File: config.mk
export PLATFORM = asap7
export DESIGN_NAME = series_controller
export DESIGN_NICKNAME = d
export VERILOG_FILES = /design/src/rtl/series_pkg.sv /design/src/rtl/series_term_counter.sv /design/src/rtl/series_controller.sv
export SDC_FILE = /design/constraint.sdc
export NUM_CORES = 1
export LEC_CHECK = 0
export ABC_CLOCK_PERIOD_IN_PS = 505
export BUFFER_PORTS_ARGS = -buffer_cell BUFx2_ASAP7_75t_R
export CAP_MARGIN = 20
export CORE_MARGIN = 3
export CORE_UTILIZATION = 30
export CORNER = BC
export CTS_BUF_LIST = BUFx8_ASAP7_75t_R
export CTS_CLUSTER_SIZE = 20
export DETAILED_ROUTE_END_ITERATION = 8
export PLACE_DENSITY = 0.61
export SLEW_MARGIN = 0
export SYNTH_ARGS = -nofsm -noshare
export SYNTH_HDL_FRONTEND = slang
export SYNTH_SLANG_ARGS = --single-unit
File: constraint.sdc
# times in ps, capacitances in fF
create_clock -name clk -period 505 [get_ports clk]
set_input_delay 50.5 -clock clk [delete_from_list [all_inputs] [get_ports clk]]
set_output_delay 50.5 -clock clk [all_outputs]
set_load 1 [all_outputs]
File: src/rtl/series_pkg.sv
// Shared definitions for the Q8.8 series-evaluation controller.
package series_pkg;

  // ROM depth, and therefore the largest legal term count.
  localparam int N_TERMS_MAX = 8;

  // 1.0 in Q8.8; the preset value for tmp and ans.
  localparam logic [15:0] Q88_ONE = 16'h0100;

  // One-hot controller states, also used to type the debug state port.
  typedef enum logic [6:0] {
    S_IDLE    = 7'b0000001,
    S_LOAD    = 7'b0000010,
    S_MUL_X   = 7'b0000100,
    S_MUL_ROM = 7'b0001000,
    S_ACC     = 7'b0010000,
    S_CHECK   = 7'b0100000,
    S_DONE    = 7'b1000000
  } series_state_t;

endpackage

File: src/rtl/series_term_counter.sv
// Term counter i with a terminal-count flag at N_TERMS-1.
module series_term_counter
  import series_pkg::*;
#(
  parameter int N_TERMS = 8
) (
  input  logic       clk,
  input  logic       rst,
  input  logic       clear,
  input  logic       inc,
  output logic [2:0] i,
  output logic       last
);

  logic [2:0] r_i;

  // Clear has priority over increment; the controller never increments past N_TERMS-1.
  always_ff @(posedge clk or posedge rst) begin
    if (rst) begin
      r_i <= 3'd0;
    end else if (clear) begin
      r_i <= 3'd0;
    end else if (inc) begin
      r_i <= r_i + 3'd1;
    end
  end

  assign i    = r_i;
  assign last = (r_i == 3'(N_TERMS - 1));

endmodule

File: src/rtl/series_controller.sv
// Sequencing FSM for the Q8.8 series-evaluation datapath.
//
// Handshake: start is sampled only in IDLE (ignored and not queued in any
// other state). busy is high in every state except IDLE. done is a one-cycle
// pulse in DONE, after which the FSM returns to IDLE for at least one cycle;
// a start held high is therefore accepted one cycle after DONE.
module series_controller
  import series_pkg::*;
#(
  parameter int N_TERMS = 8
) (
  input  logic          clk,
  input  logic          rst,
  input  logic          start,
  input  logic          alt,
  input  logic          less_cmp,
  output logic          busy,
  output logic          done,
  output logic          ld_x,
  output logic          ld_y,
  output logic          s4_in,
  output logic          s4_mult,
  output logic          init_tmp,
  output logic          init_ans,
  output logic          ld_tmp,
  output logic          ld_ans,
  output logic          sub,
  output logic          s1_rom,
  output logic          s1_x,
  output logic          s2_tmp,
  output logic          s2_x,
  output logic [7:0]    s3,
  output series_state_t dbg_state
);

  localparam logic [6:0] ST_IDLE    = 7'b0000001;
  localparam logic [6:0] ST_LOAD    = 7'b0000010;
  localparam logic [6:0] ST_MUL_X   = 7'b0000100;
  localparam logic [6:0] ST_MUL_ROM = 7'b0001000;
  localparam logic [6:0] ST_ACC     = 7'b0010000;
  localparam logic [6:0] ST_CHECK   = 7'b0100000;
  localparam logic [6:0] ST_DONE    = 7'b1000000;

  logic [6:0] r_state;
  logic [6:0] w_next_state;
  logic       r_alt_q;
  logic [2:0] w_i;
  logic       w_last;
  logic       w_clear;
  logic       w_inc;

  // Counter is held at 0 outside a run so s3 reads 0 in IDLE.
  assign w_clear = (r_state == ST_IDLE) || (r_state == ST_DONE);
  assign w_inc   = (r_state == ST_CHECK) && !less_cmp && !w_last;

  series_term_counter #(
    .N_TERMS (N_TERMS)
  ) u_term_counter (
    .clk   (clk),
    .rst   (rst),
    .clear (w_clear),
    .inc   (w_inc),
    .i     (w_i),
    .last  (w_last)
  );

  // State register.
  always_ff @(posedge clk or posedge rst) begin
    if (rst) begin
      r_state <= ST_IDLE;
    end else begin
      r_state <= w_next_state;
    end
  end

  // Sign mode is captured once per run, together with the accepted start.
  always_ff @(posedge clk or posedge rst) begin
    if (rst) begin
      r_alt_q <= 1'b0;
    end else if ((r_state == ST_IDLE) && start) begin
      r_alt_q <= alt;
    end
  end

  // Next-state logic; CHECK exits at the last term before i could wrap.
  always_comb begin
    w_next_state = r_state;
    case (r_state)
      ST_IDLE:    if (start) w_next_state = ST_LOAD;
      ST_LOAD:    w_next_state = ST_MUL_X;
      ST_MUL_X:   w_next_state = ST_MUL_ROM;
      ST_MUL_ROM: w_next_state = ST_ACC;
      ST_ACC:     w_next_state = ST_CHECK;
      ST_CHECK:   w_next_state = (less_cmp || w_last) ? ST_DONE : ST_MUL_X;
      ST_DONE:    w_next_state = ST_IDLE;
      default:    w_next_state = ST_IDLE;
    endcase
  end

  // Moore output decode from registered state only, keeping init_* glitch-free.
  always_comb begin
    busy     = (r_state != ST_IDLE);
    done     = 1'b0;
    ld_x     = 1'b0;
    ld_y     = 1'b0;
    s4_in    = 1'b0;
    s4_mult  = 1'b0;
    init_tmp = 1'b0;
    init_ans = 1'b0;
    ld_tmp   = 1'b0;
    ld_ans   = 1'b0;
    sub      = 1'b0;
    s1_rom   = 1'b0;
    s1_x     = 1'b0;
    s2_tmp   = 1'b0;
    s2_x     = 1'b0;
    case (r_state)
      ST_LOAD: begin
        ld_x     = 1'b1;
        s4_in    = 1'b1;
        ld_y     = 1'b1;
        init_tmp = 1'b1;
        init_ans = 1'b1;
      end
      ST_MUL_X: begin
        ld_tmp  = 1'b1;
        s1_x    = 1'b1;
        s2_tmp  = 1'b1;
        s4_mult = 1'b1;
      end
      ST_MUL_ROM: begin
        ld_tmp  = 1'b1;
        s1_rom  = 1'b1;
        s2_tmp  = 1'b1;
        s4_mult = 1'b1;
      end
      ST_ACC: begin
        ld_ans = 1'b1;
        sub    = r_alt_q & ~w_i[0];
      end
      ST_DONE: done = 1'b1;
      default: ;
    endcase
  end

  assign s3        = {5'b0, w_i};
  assign dbg_state = series_state_t'(r_state);

endmodule

==> results.py, run 1 <==
metrics = {
    "global_routing": {
        "grt_pass1_vias": 698,
        "grt_pass1_wl_um": 396,
        "grt_overflow": 0,
        "grt_start_max_net_pins": 12,
        "grt_use_total_pct": 2.39,
    },
    "clocking": {
        "cts.clk_slew.worst_paths_ps": 9,
        "cts_max_path_buffers": 2,
        "htreeDepth": 1,
        "cts_made_buffers": 3,
        "hold_buffers": 0,
        "post_cts_resized": 0,
        "cts_tree": "done",
        "clock-root-buffer": "BUFx8",
        "clkSinkCount": 11,
        "postCtsSetupBuffers": 0,
        "clkLatencyLatePin_ps": 32,
    },
    "die": {
        "die_x_um": 11.7,
        "dieHeight_um": 11.7,
        "coreArea_um2": 30.3,
        "rows": 20,
        "dieArea_um2": 136,
        "start_util_pct": 31.8,
        "io_pins": 35,
    },
    "pwr": {
        "p_leak_nw": 6.41,
        "p_per_area_nw_per_um2": 11100,
        "irDropWorstVdd_uv": 4230,
        "finalPower_mw": 0.146,
    },
    "placed_design": {
        "numPortBuffers": 28,
        "dp_hpwl_um": 241,
        "gp_congestion": 0.464,
    },
    "worst_setup_path": {
        "worstSetupPathType": "flip-flop to output port",
        "critPathArrivalTime_ps": 192,
        "worst-path-max-fanout": 6,
        "end_kind": "output port",
        "worstPathRequired_ps": 455,
        "reg2reg_from": "dbg_state[2]$_DFFE_PP0P_",
        "critPathLaunch": "dbg_state[2]$_DFFE_PP0P_",
        "critPathLaunchType": "flip-flop",
    },
    "yosys": {
        "synth_seq_cells": 11,
        "synth_area_leaders": "DFFASRHQNx1 43%, BUFx2 9.1%, AND3x1 7.3%, INVx1 6.8%, AND4x2 4.8%",
        "syn_area_um2": 9.65,
        "yosysSeqAreaShare_pct": 43.2,
        "yosysTopAreaCell": "DFFASRHQNx1",
        "synth_top_area_share_pct": 43.2,
        "synth-xor-area-share_pct": 1.66,
        "synthAdderAreaFrac_pct": 0,
        "yosysWarnings": 1,
        "synth_area_per_cell_um2": 0.125,
        "synth_compound_area_share_pct": 10.4,
        "synth.distinct_cells": 23,
        "synthCells": 77,
        "yosys.area_share.simple_pct": 27.0,
        "synth_comb_area_leader": "simple AND/OR/NAND/NOR gates",
    },
    "sta": {
        "slew_violations": 0,
        "period_share_pct": 48.0,
        "finalSetupViolCount": 0,
        "fin_crit_ps": 242,
        "hold_viol_final": 0,
        "max_freq_ghz": 4.13,
        "finalSetupTns_ps": 0,
        "slew_headroom_pct": 77.8,
        "worst-slew-pin-transition_ps": 70.9,
        "fin_skew_ps": 0.732,
        "rsz0062_at_grt": "no",
    },
    "routing": {
        "wl_um": 269,
        "drc": 0,
        "dr.pass1.iters": 4,
        "vias": 753,
        "vias_per_cell": 4.99,
        "wl_per_cell_um": 1.78,
        "ant_nets": 0,
        "first_iter_violations": 11,
    },
    "layout": {
        "fill_cells": 179,
        "diodes": 0,
        "layout.nets": 117,
        "drive_gt1_share_pct": 37.8,
        "areaGrowthSynthToFinish_pct": 36.0,
    },
    "worst_hold_path": {
        "min_from": "start",
        "hold_path_class": "input port to flip-flop",
    },
    "job": {
        "cap_violations": 0,
    },
    "run_status": {
        "outcome": "complete, no violations",
    },
}
[cell type report]
cell class,instances,area (um2),share of cell area (%)
repair buffers,28,2.04,15.6
flip-flops and latches,11,4.17,31.8
multi-input cells,36,3.78,28.8
inverters,15,0.656,5.00
tie cells,17,0.744,5.67
clock inverters,1,0.0437,0.333
well taps,40,1.17,8.89
clock buffers,3,0.525,4.00
[sequential cells by signal, indices dropped and copies added (netlist names)]
signal	cells
u_term_counter.i	3
dbg_state	7
r_alt_q	1
[power breakdown]
part	total [mW]	internal (mW)	switching, mW
clock	0.0392	0.0273	0.0119
combinational	0.0696	0.0336	0.0360
sequential	0.0372	0.0314	0.00573
[critical path, stage by stage (launching register included)]
cell         delay, ps
DFFASRHQNx1         53
AND4x2              36
AND4x2              38
INVx1               14
BUFx2               17
[cell families after synthesis]
group	Yosys count
compound gates	9
xor+xnor	1
buf+inv	28
flops	11
other cells	2
simple gates	26
[worst paths after layout]
kind | slack, ps | cells past startpoint | end
hold reg to reg | 50 | 1 | u_term_counter.i[2]$_DFFE_PP0P_
hold / removal | 28 | 2 | dbg_state[0]$_DFFE_PP1P_
max in group asynchronous | 439 | 2 | dbg_state[0]$_DFFE_PP1P_
setup reg to reg | 330 | 4 | r_alt_q$_DFFE_PP0P_
min in group asynchronous | 32 | 2 | u_term_counter.i[2]$_DFFE_PP0P_
setup / recovery | 263 | 4 | busy
[placed cells by master, fill, tap and decap left out]
master       count
AOI21x1          1
BUFx8            3
AO21x1           4
XOR2x2           1
NOR2x2           1
OR3x1            1
BUFx2           28
NOR2x1           1
INVx1           16
OA211x2          1
OR4x1            2
AND4x2           4
OA21x2           1
NAND2x1          1
AND3x1           8
TIEHIx1         11
NAND3x1          1
DFFASRHQNx1     11
AOI211x1         1
AND4x1           4
OAI22x1          1
TIELOx1          6
AND2x2           3
[synth_stat cells]
library cell / n
AND2x2: 3
AND3x1: 8
AND4x1: 4
AND4x2: 4
AO21x1: 4
AOI211x1: 1
AOI21x1: 1
BUFx2: 12
BUFx3: 1
DFFASRHQNx1: 11
INVx1: 15
NAND2x1: 1
NAND3x1: 1
NOR2x1: 1
NOR2x2: 1
OA211x2: 1
OA21x2: 1
OAI22x1: 1
OR3x1: 1
OR4x1: 2
TIEHIx1: 1
TIELOx1: 1
XOR2x2: 1
[metal layers]
layer	GRT usage [%]	wire length, um
M7	0	0
M6	0	0
M5	1.18	24
M4	2.54	51
M3	3.64	103
M2	4.63	89
[stage by stage]
stage	utilization, %	worst slack (ps)	hold WS [ps]	cell area, um2	instances
global route	43.3	258	27.6	13.1	151
detailed placement	41.4	297	49.4	12.6	147
CTS	43.3	263	27.2	13.1	151
finish	43.3	263	27.7	13.1	151
global placement	41.4	300	48.4	12.6	147
floorplan	-	320	44.9	10.3	92
(Power assumes the default switching activity.)
==> run 2: changes to the inputs <==
ABC_CLOCK_PERIOD_IN_PS = 250   (was 505)
clock period = 250 ps   (was 505 ps; I/O delays follow)
==> run 2 against run 1 <==
Compared with the run above:
- sequential power is 100% higher
- hold slack lost 26 ps
- via count grew 4.4%
- sequential cell count is the same
- clock skew about the same
- die area is the same
- routed wire length up 1.5%
- register-to-register slack worse by 250 ps
- critical path depth stayed put
- non-clock buffer count is the same
==> results.py, run 2 (same netlist as run 1, synthesis figures left out) <==
metrics = {
    "run_status": {
        "outcome": "complete, no violations",
    },
    "clocking": {
        "cts.clk_slew.worst_paths_ps": 9,
        "clkLatencyLatePin_ps": 32,
        "clock-root-buffer": "BUFx8",
        "cts_made_buffers": 3,
        "post_cts_resized": 0,
        "hold_buffers": 0,
        "cts_max_path_buffers": 2,
        "postCtsSetupBuffers": 0,
        "htreeDepth": 1,
        "clkSinkCount": 11,
        "cts_tree": "done",
    },
    "layout": {
        "layout.nets": 117,
        "diodes": 0,
        "stdcell_count": 151,
        "areaGrowthSynthToFinish_pct": 36.0,
        "drive_gt1_share_pct": 37.8,
        "largest_reg_flops": 7,
        "final_util_pct": 43.3,
        "fill_cells": 177,
        "layout_commonest_cell": "BUFx2",
        "layout_common_cells": "28 x BUFx2, 16 x INVx1, 11 x DFFASRHQNx1, 11 x TIEHIx1, 8 x AND3x1",
    },
    "worst_setup_path": {
        "worst-path-buf-inv": 2,
        "worstSetupPathType": "flip-flop to output port",
        "worstPathRequired_ps": 225,
        "cp_common_cell": "AND4x2",
        "reg2reg_slack_ps": 75,
        "end_kind": "output port",
        "crit_chain": "AND4x2 -> AND4x2 -> INVx1 -> BUFx2",
        "worst-path-max-fanout": 6,
        "slowest_stage": "DFFASRHQNx1",
        "critPathTopFamily": "simple AND/OR/NAND/NOR gates",
        "worst_path_largest_cell_delay_ps": 53,
        "critPathArrivalTime_ps": 191,
        "critPathLaunchType": "flip-flop",
    },
    "routing": {
        "wl_m3_um": 108,
        "vias_per_cell": 5.21,
        "m4RoutedLength_um": 47,
        "vias": 786,
        "wl_per_cell_um": 1.81,
        "first_iter_violations": 34,
        "wl_um": 273,
        "dr.pass1.iters": 2,
        "ant_nets": 0,
        "drt-m2-wl_um": 92,
        "drc": 0,
    },
    "placed_design": {
        "gp_congestion": 0.464,
        "dp_hpwl_um": 239,
        "numPortBuffers": 28,
        "post-place-cells": 147,
    },
    "sta": {
        "max_freq_ghz": 4.63,
        "hold_viol_final": 0,
        "fin_skew_ps": 0.758,
        "slew_violations": 0,
        "rsz0062_at_grt": "no",
        "worst-slew-pin-transition_ps": 69.9,
        "finalSetupTns_ps": 0,
        "finalSetupViolCount": 0,
        "period_share_pct": 86.5,
        "slew_headroom_pct": 78.2,
        "fin_crit_ps": 216,
    },
    "die": {
        "dieHeight_um": 11.7,
        "io_pins": 35,
        "start_util_pct": 31.8,
        "die_x_um": 11.7,
        "rows": 20,
        "coreArea_um2": 30.3,
        "dieArea_um2": 136,
    },
    "pwr": {
        "irDropWorstVdd_uv": 8560,
        "p_leak_nw": 6.41,
        "p_per_area_nw_per_um2": 22500,
    },
    "global_routing": {
        "grt_pass1_wl_um": 400,
        "grtUsagem4_pct": 2.54,
        "grt_overflow": 0,
        "grt_start_max_net_pins": 12,
        "use_m3_pct": 3.77,
        "grt_pass1_vias": 687,
        "grt_use_total_pct": 2.41,
        "grt_util_m2_pct": 4.50,
        "busiest_layer": "M2",
    },
    "worst_hold_path": {
        "hold_path_class": "input port to flip-flop",
    },
    "job": {
        "cap_violations": 0,
    },
}
[run 2: worst paths after layout]
kind | from | to | cells past startpoint
setup / recovery | dbg_state[2]$_DFFE_PP0P_ | busy | 4
hold / removal | start | dbg_state[0]$_DFFE_PP1P_ | 2
setup reg to reg | dbg_state[2]$_DFFE_PP0P_ | r_alt_q$_DFFE_PP0P_ | 4
hold reg to reg | dbg_state[6]$_DFFE_PP0P_ | dbg_state[5]$_DFFE_PP0P_ | 1
max in group asynchronous | rst | dbg_state[0]$_DFFE_PP1P_ | 2
min in group asynchronous | rst | u_term_counter.i[2]$_DFFE_PP0P_ | 2
[run 2: stage by stage]
stage / hold slack, ps / setup WS [ps] / power, mW / instance area (um2)
after floorplan: 19.4 / 82.6 / 0.187 / 10.3
after global placement: 35.8 / 70.3 / 0.219 / 12.6
after detailed placement: 36.0 / 67.9 / 0.220 / 12.6
after CTS: 1.52 / 32.6 / 0.300 / 13.1
after global routing: 1.45 / 28.2 / 0.310 / 13.1
final: 1.60 / 33.8 / 0.296 / 13.1
[run 2: worst register-to-register path: stages, from the launching register on]
cell and delay (ps):
DFFASRHQNx1 53, AND4x2 37, AND4x2 38, AO21x1 18, OA21x2 16
[run 2: area by class of cell]
type | count | area, um2 | share of cell area [%]
sequential | 11 | 4.17 | 31.8
multi-input combinational | 36 | 3.78 | 28.8
timing repair buffer | 28 | 2.04 | 15.6
tap | 40 | 1.17 | 8.89
tie | 17 | 0.744 | 5.67
inverter | 15 | 0.656 | 5.00
clock buffer | 3 | 0.525 | 4.00
clock inverter | 1 | 0.0437 | 0.333
[run 2: power by group]
| part | internal, mW | switching [mW] |
|---|---|---|
| combinational | 0.0679 | 0.0730 |
| clock | 0.0551 | 0.0247 |
| sequential | 0.0635 | 0.0116 |
| total | 0.186 | 0.109 |
[run 2: layer usage]
| metal | vias to the layer above | share of wire (%) |
|---|---|---|
| M7 | - | 0 |
| M6 | 0 | 0 |
| M5 | 0 | 9.2 |
| M4 | 20 | 17 |
| M3 | 63 | 40 |
| M2 | 410 | 34 |
| M1 | 293 | - |
==> run 3: changes to the inputs <==
SYNTH_HIERARCHICAL = 1   (was default)
SYNTH_MINIMUM_KEEP_SIZE = 0   (was default)
==> run 3 against run 2 <==
Compared with the run above:
- clock skew hardly changed
- global-route usage is 0.058 points lower
- clock power is 0.8% lower
- hold slack better by 3.6 ps
- final cell count up 5.3%
==> results.py, run 3 <==
metrics = {
    "worst_setup_path": {
        "worstPathRequired_ps": 225,
        "critPathLaunch": "dbg_state[0]$_DFFE_PP1P_",
        "worstSetupPathType": "flip-flop to output port",
        "critPathLaunchType": "flip-flop",
        "worst-path-max-fanout": 6,
        "critPathArrivalTime_ps": 185,
        "reg2reg_from": "dbg_state[0]$_DFFE_PP1P_",
        "end_kind": "output port",
    },
    "routing": {
        "vias_per_cell": 4.91,
        "dr.pass1.iters": 2,
        "wl_um": 268,
        "first_iter_violations": 32,
        "wl_per_cell_um": 1.69,
        "ant_nets": 0,
        "vias": 781,
        "drc": 0,
    },
    "yosys": {
        "yosys.area_share.simple_pct": 24.2,
        "syn_area_um2": 10.1,
        "synthAdderAreaFrac_pct": 0,
        "synth_top_area_share_pct": 41.3,
        "ys.flop_type": "DFFASRHQNx1",
        "synth-xor-area-share_pct": 3.17,
        "synth_seq_cells": 11,
        "synth.most_common_cell": "INVx1",
        "yosysTopAreaCell": "DFFASRHQNx1",
        "synth.distinct_cells": 23,
        "synth_compound_area_share_pct": 11.8,
        "synth_comb_area_leader": "simple AND/OR/NAND/NOR gates",
        "synth_area_leaders": "DFFASRHQNx1 41%, BUFx2 8.7%, INVx1 8.2%, AND3x1 6.1%, OA21x2 6.1%",
        "synth_area_per_cell_um2": 0.120,
        "yosysWarnings": 33,
        "ys_top_cells_by_count": "19 x INVx1, 12 x BUFx2, 11 x DFFASRHQNx1",
        "yosysSeqAreaShare_pct": 41.3,
        "async_flop_share_pct": 100,
        "synthCells": 84,
    },
    "pwr": {
        "p_leak_nw": 6.83,
        "seqPwrFrac_pct": 25.9,
        "finalPower_mw": 0.307,
        "internal-power_mw": 0.195,
        "switching_power_mw": 0.112,
        "p_comb_share_pct": 48.4,
        "p_sw_share_pct": 36.5,
        "irDropWorstVdd_uv": 8890,
        "power_frac_clock_pct": 25.8,
        "p_per_area_nw_per_um2": 22400,
    },
    "sta": {
        "rsz0062_at_grt": "no",
        "whs_ps": 5.24,
        "slew_headroom_pct": 82.7,
        "setup_ws_ps": 40.2,
        "hold_viol_final": 0,
        "period_share_pct": 83.9,
        "fin_crit_ps": 210,
        "finalSetupViolCount": 0,
        "fin_skew_ps": 0.750,
        "worst-slew-pin-transition_ps": 55.4,
        "finalSetupTns_ps": 0,
        "slew_violations": 0,
        "max_freq_ghz": 4.77,
    },
    "layout": {
        "largest_reg_flops": 7,
        "layout_commonest_cell": "BUFx2",
        "fill_cells": 165,
        "stdcell_count": 159,
        "drive_gt1_share_pct": 42.9,
        "final_util_pct": 43.9,
        "stdcell_area_um2": 13.7,
        "layout_common_cells": "29 x BUFx2, 20 x INVx1, 11 x DFFASRHQNx1, 11 x TIEHIx1, 7 x AND3x1",
        "diodes": 0,
        "areaGrowthSynthToFinish_pct": 35.5,
        "layout.nets": 125,
    },
    "placed_design": {
        "post-place-cells": 154,
        "post-place-ws_ps": 48.4,
        "gp_congestion": 0.485,
        "numPortBuffers": 28,
        "post_dp_cell_area_um2": 13.0,
        "dp_hpwl_um": 239,
    },
    "clocking": {
        "clock-root-buffer": "BUFx8",
        "htreeDepth": 1,
        "clkSinkCount": 11,
        "cts_made_buffers": 3,
        "cts.clk_slew.worst_paths_ps": 9,
        "cts_max_path_buffers": 2,
        "cts_tree": "done",
        "clkLatencyLatePin_ps": 32,
        "postCtsSetupBuffers": 0,
    },
    "global_routing": {
        "grt_use_total_pct": 2.36,
        "grt_overflow": 0,
        "grt_pass1_wl_um": 404,
        "grt_pass1_vias": 761,
        "grt_start_max_net_pins": 9,
    },
    "die": {
        "io_pins": 35,
        "start_util_pct": 32.4,
        "dieArea_um2": 139,
        "rows": 20,
        "dieHeight_um": 11.8,
        "coreArea_um2": 31.2,
        "die_x_um": 11.8,
    },
    "job": {
        "cap_violations": 0,
    },
    "worst_hold_path": {
        "hold_path_class": "input port to asynchronous set/reset pin",
    },
    "run_status": {
        "outcome": "complete, no violations",
    },
}
## run 3: cell count changes after synthesis, moves of 2 or more
cell    change
AND4x1      -4
AND5x1      +2
AO21x1      -2
INVx1       +4
OA21x2      +5
## run 3: logic make-up (layout without fill, tap and decap cells)
family,Yosys count,count (layout)
buf+inv,33,54
simple gates,24,24
compound gates,11,11
flops,11,11
other cells,3,17
xor+xnor,2,2
## run 3: power by group through the flow
stage                     logic, mW  clock network (mW)  registers, mW
after floorplan               0.119                   0         0.0784
after global placement        0.151                   0         0.0799
after detailed placement      0.151                   0         0.0803
after CTS                     0.151              0.0800         0.0795
after global routing          0.158              0.0821         0.0809
final                         0.149              0.0791         0.0794
## run 3: cell type report
class,count,area (um2),share of cell area (%)
clock buffer,3,0.525,3.83
tap,40,1.17,8.52
sequential,11,4.17,30.5
timing repair buffer,29,2.11,15.4
multi-input combinational,37,3.97,29.0
clock inverter,1,0.0437,0.319
tie,17,0.744,5.43
inverter,21,0.962,7.03
## run 3: worst paths after layout
path / endpoint / slack, ps / depth (start not counted)
setup / recovery: sub / 40 / 4
hold / removal: u_term_counter/i[2]$_DFFE_PP0P_ / 5 / 3
setup reg to reg: u_term_counter/i[2]$_DFFE_PP0P_ / 48 / 6
hold reg to reg: dbg_state[0]$_DFFE_PP1P_ / 47 / 1
max in group asynchronous: dbg_state[0]$_DFFE_PP1P_ / 204 / 3
min in group clk: r_alt_q$_DFFE_PP0P_ / 8 / 2
## run 3: per-layer routing
layer | wire length [um] | track usage, % | vias to the layer above
M2 | 97 | 4.37 | 397
M7 | 0 | 0 | -
M3 | 92 | 3.66 | 61
M5 | 11 | 0.527 | 0
M6 | 0 | 0 | 0
M1 | - | - | 309
M4 | 66 | 3.29 | 14
## run 3: worst max-delay path: stages (launching register included)
cell and delay, ps:
DFFASRHQNx1 54, AND4x2 36, AND4x2 30, AND3x1 18
BUFx2 14
## run 3: timing repair
item / CTS / global route
hold endpoints to repair: 3 / 0
resized for setup: 0 / 0
hold buffers: 1 / 0
setup endpoints to repair: 0 / 0
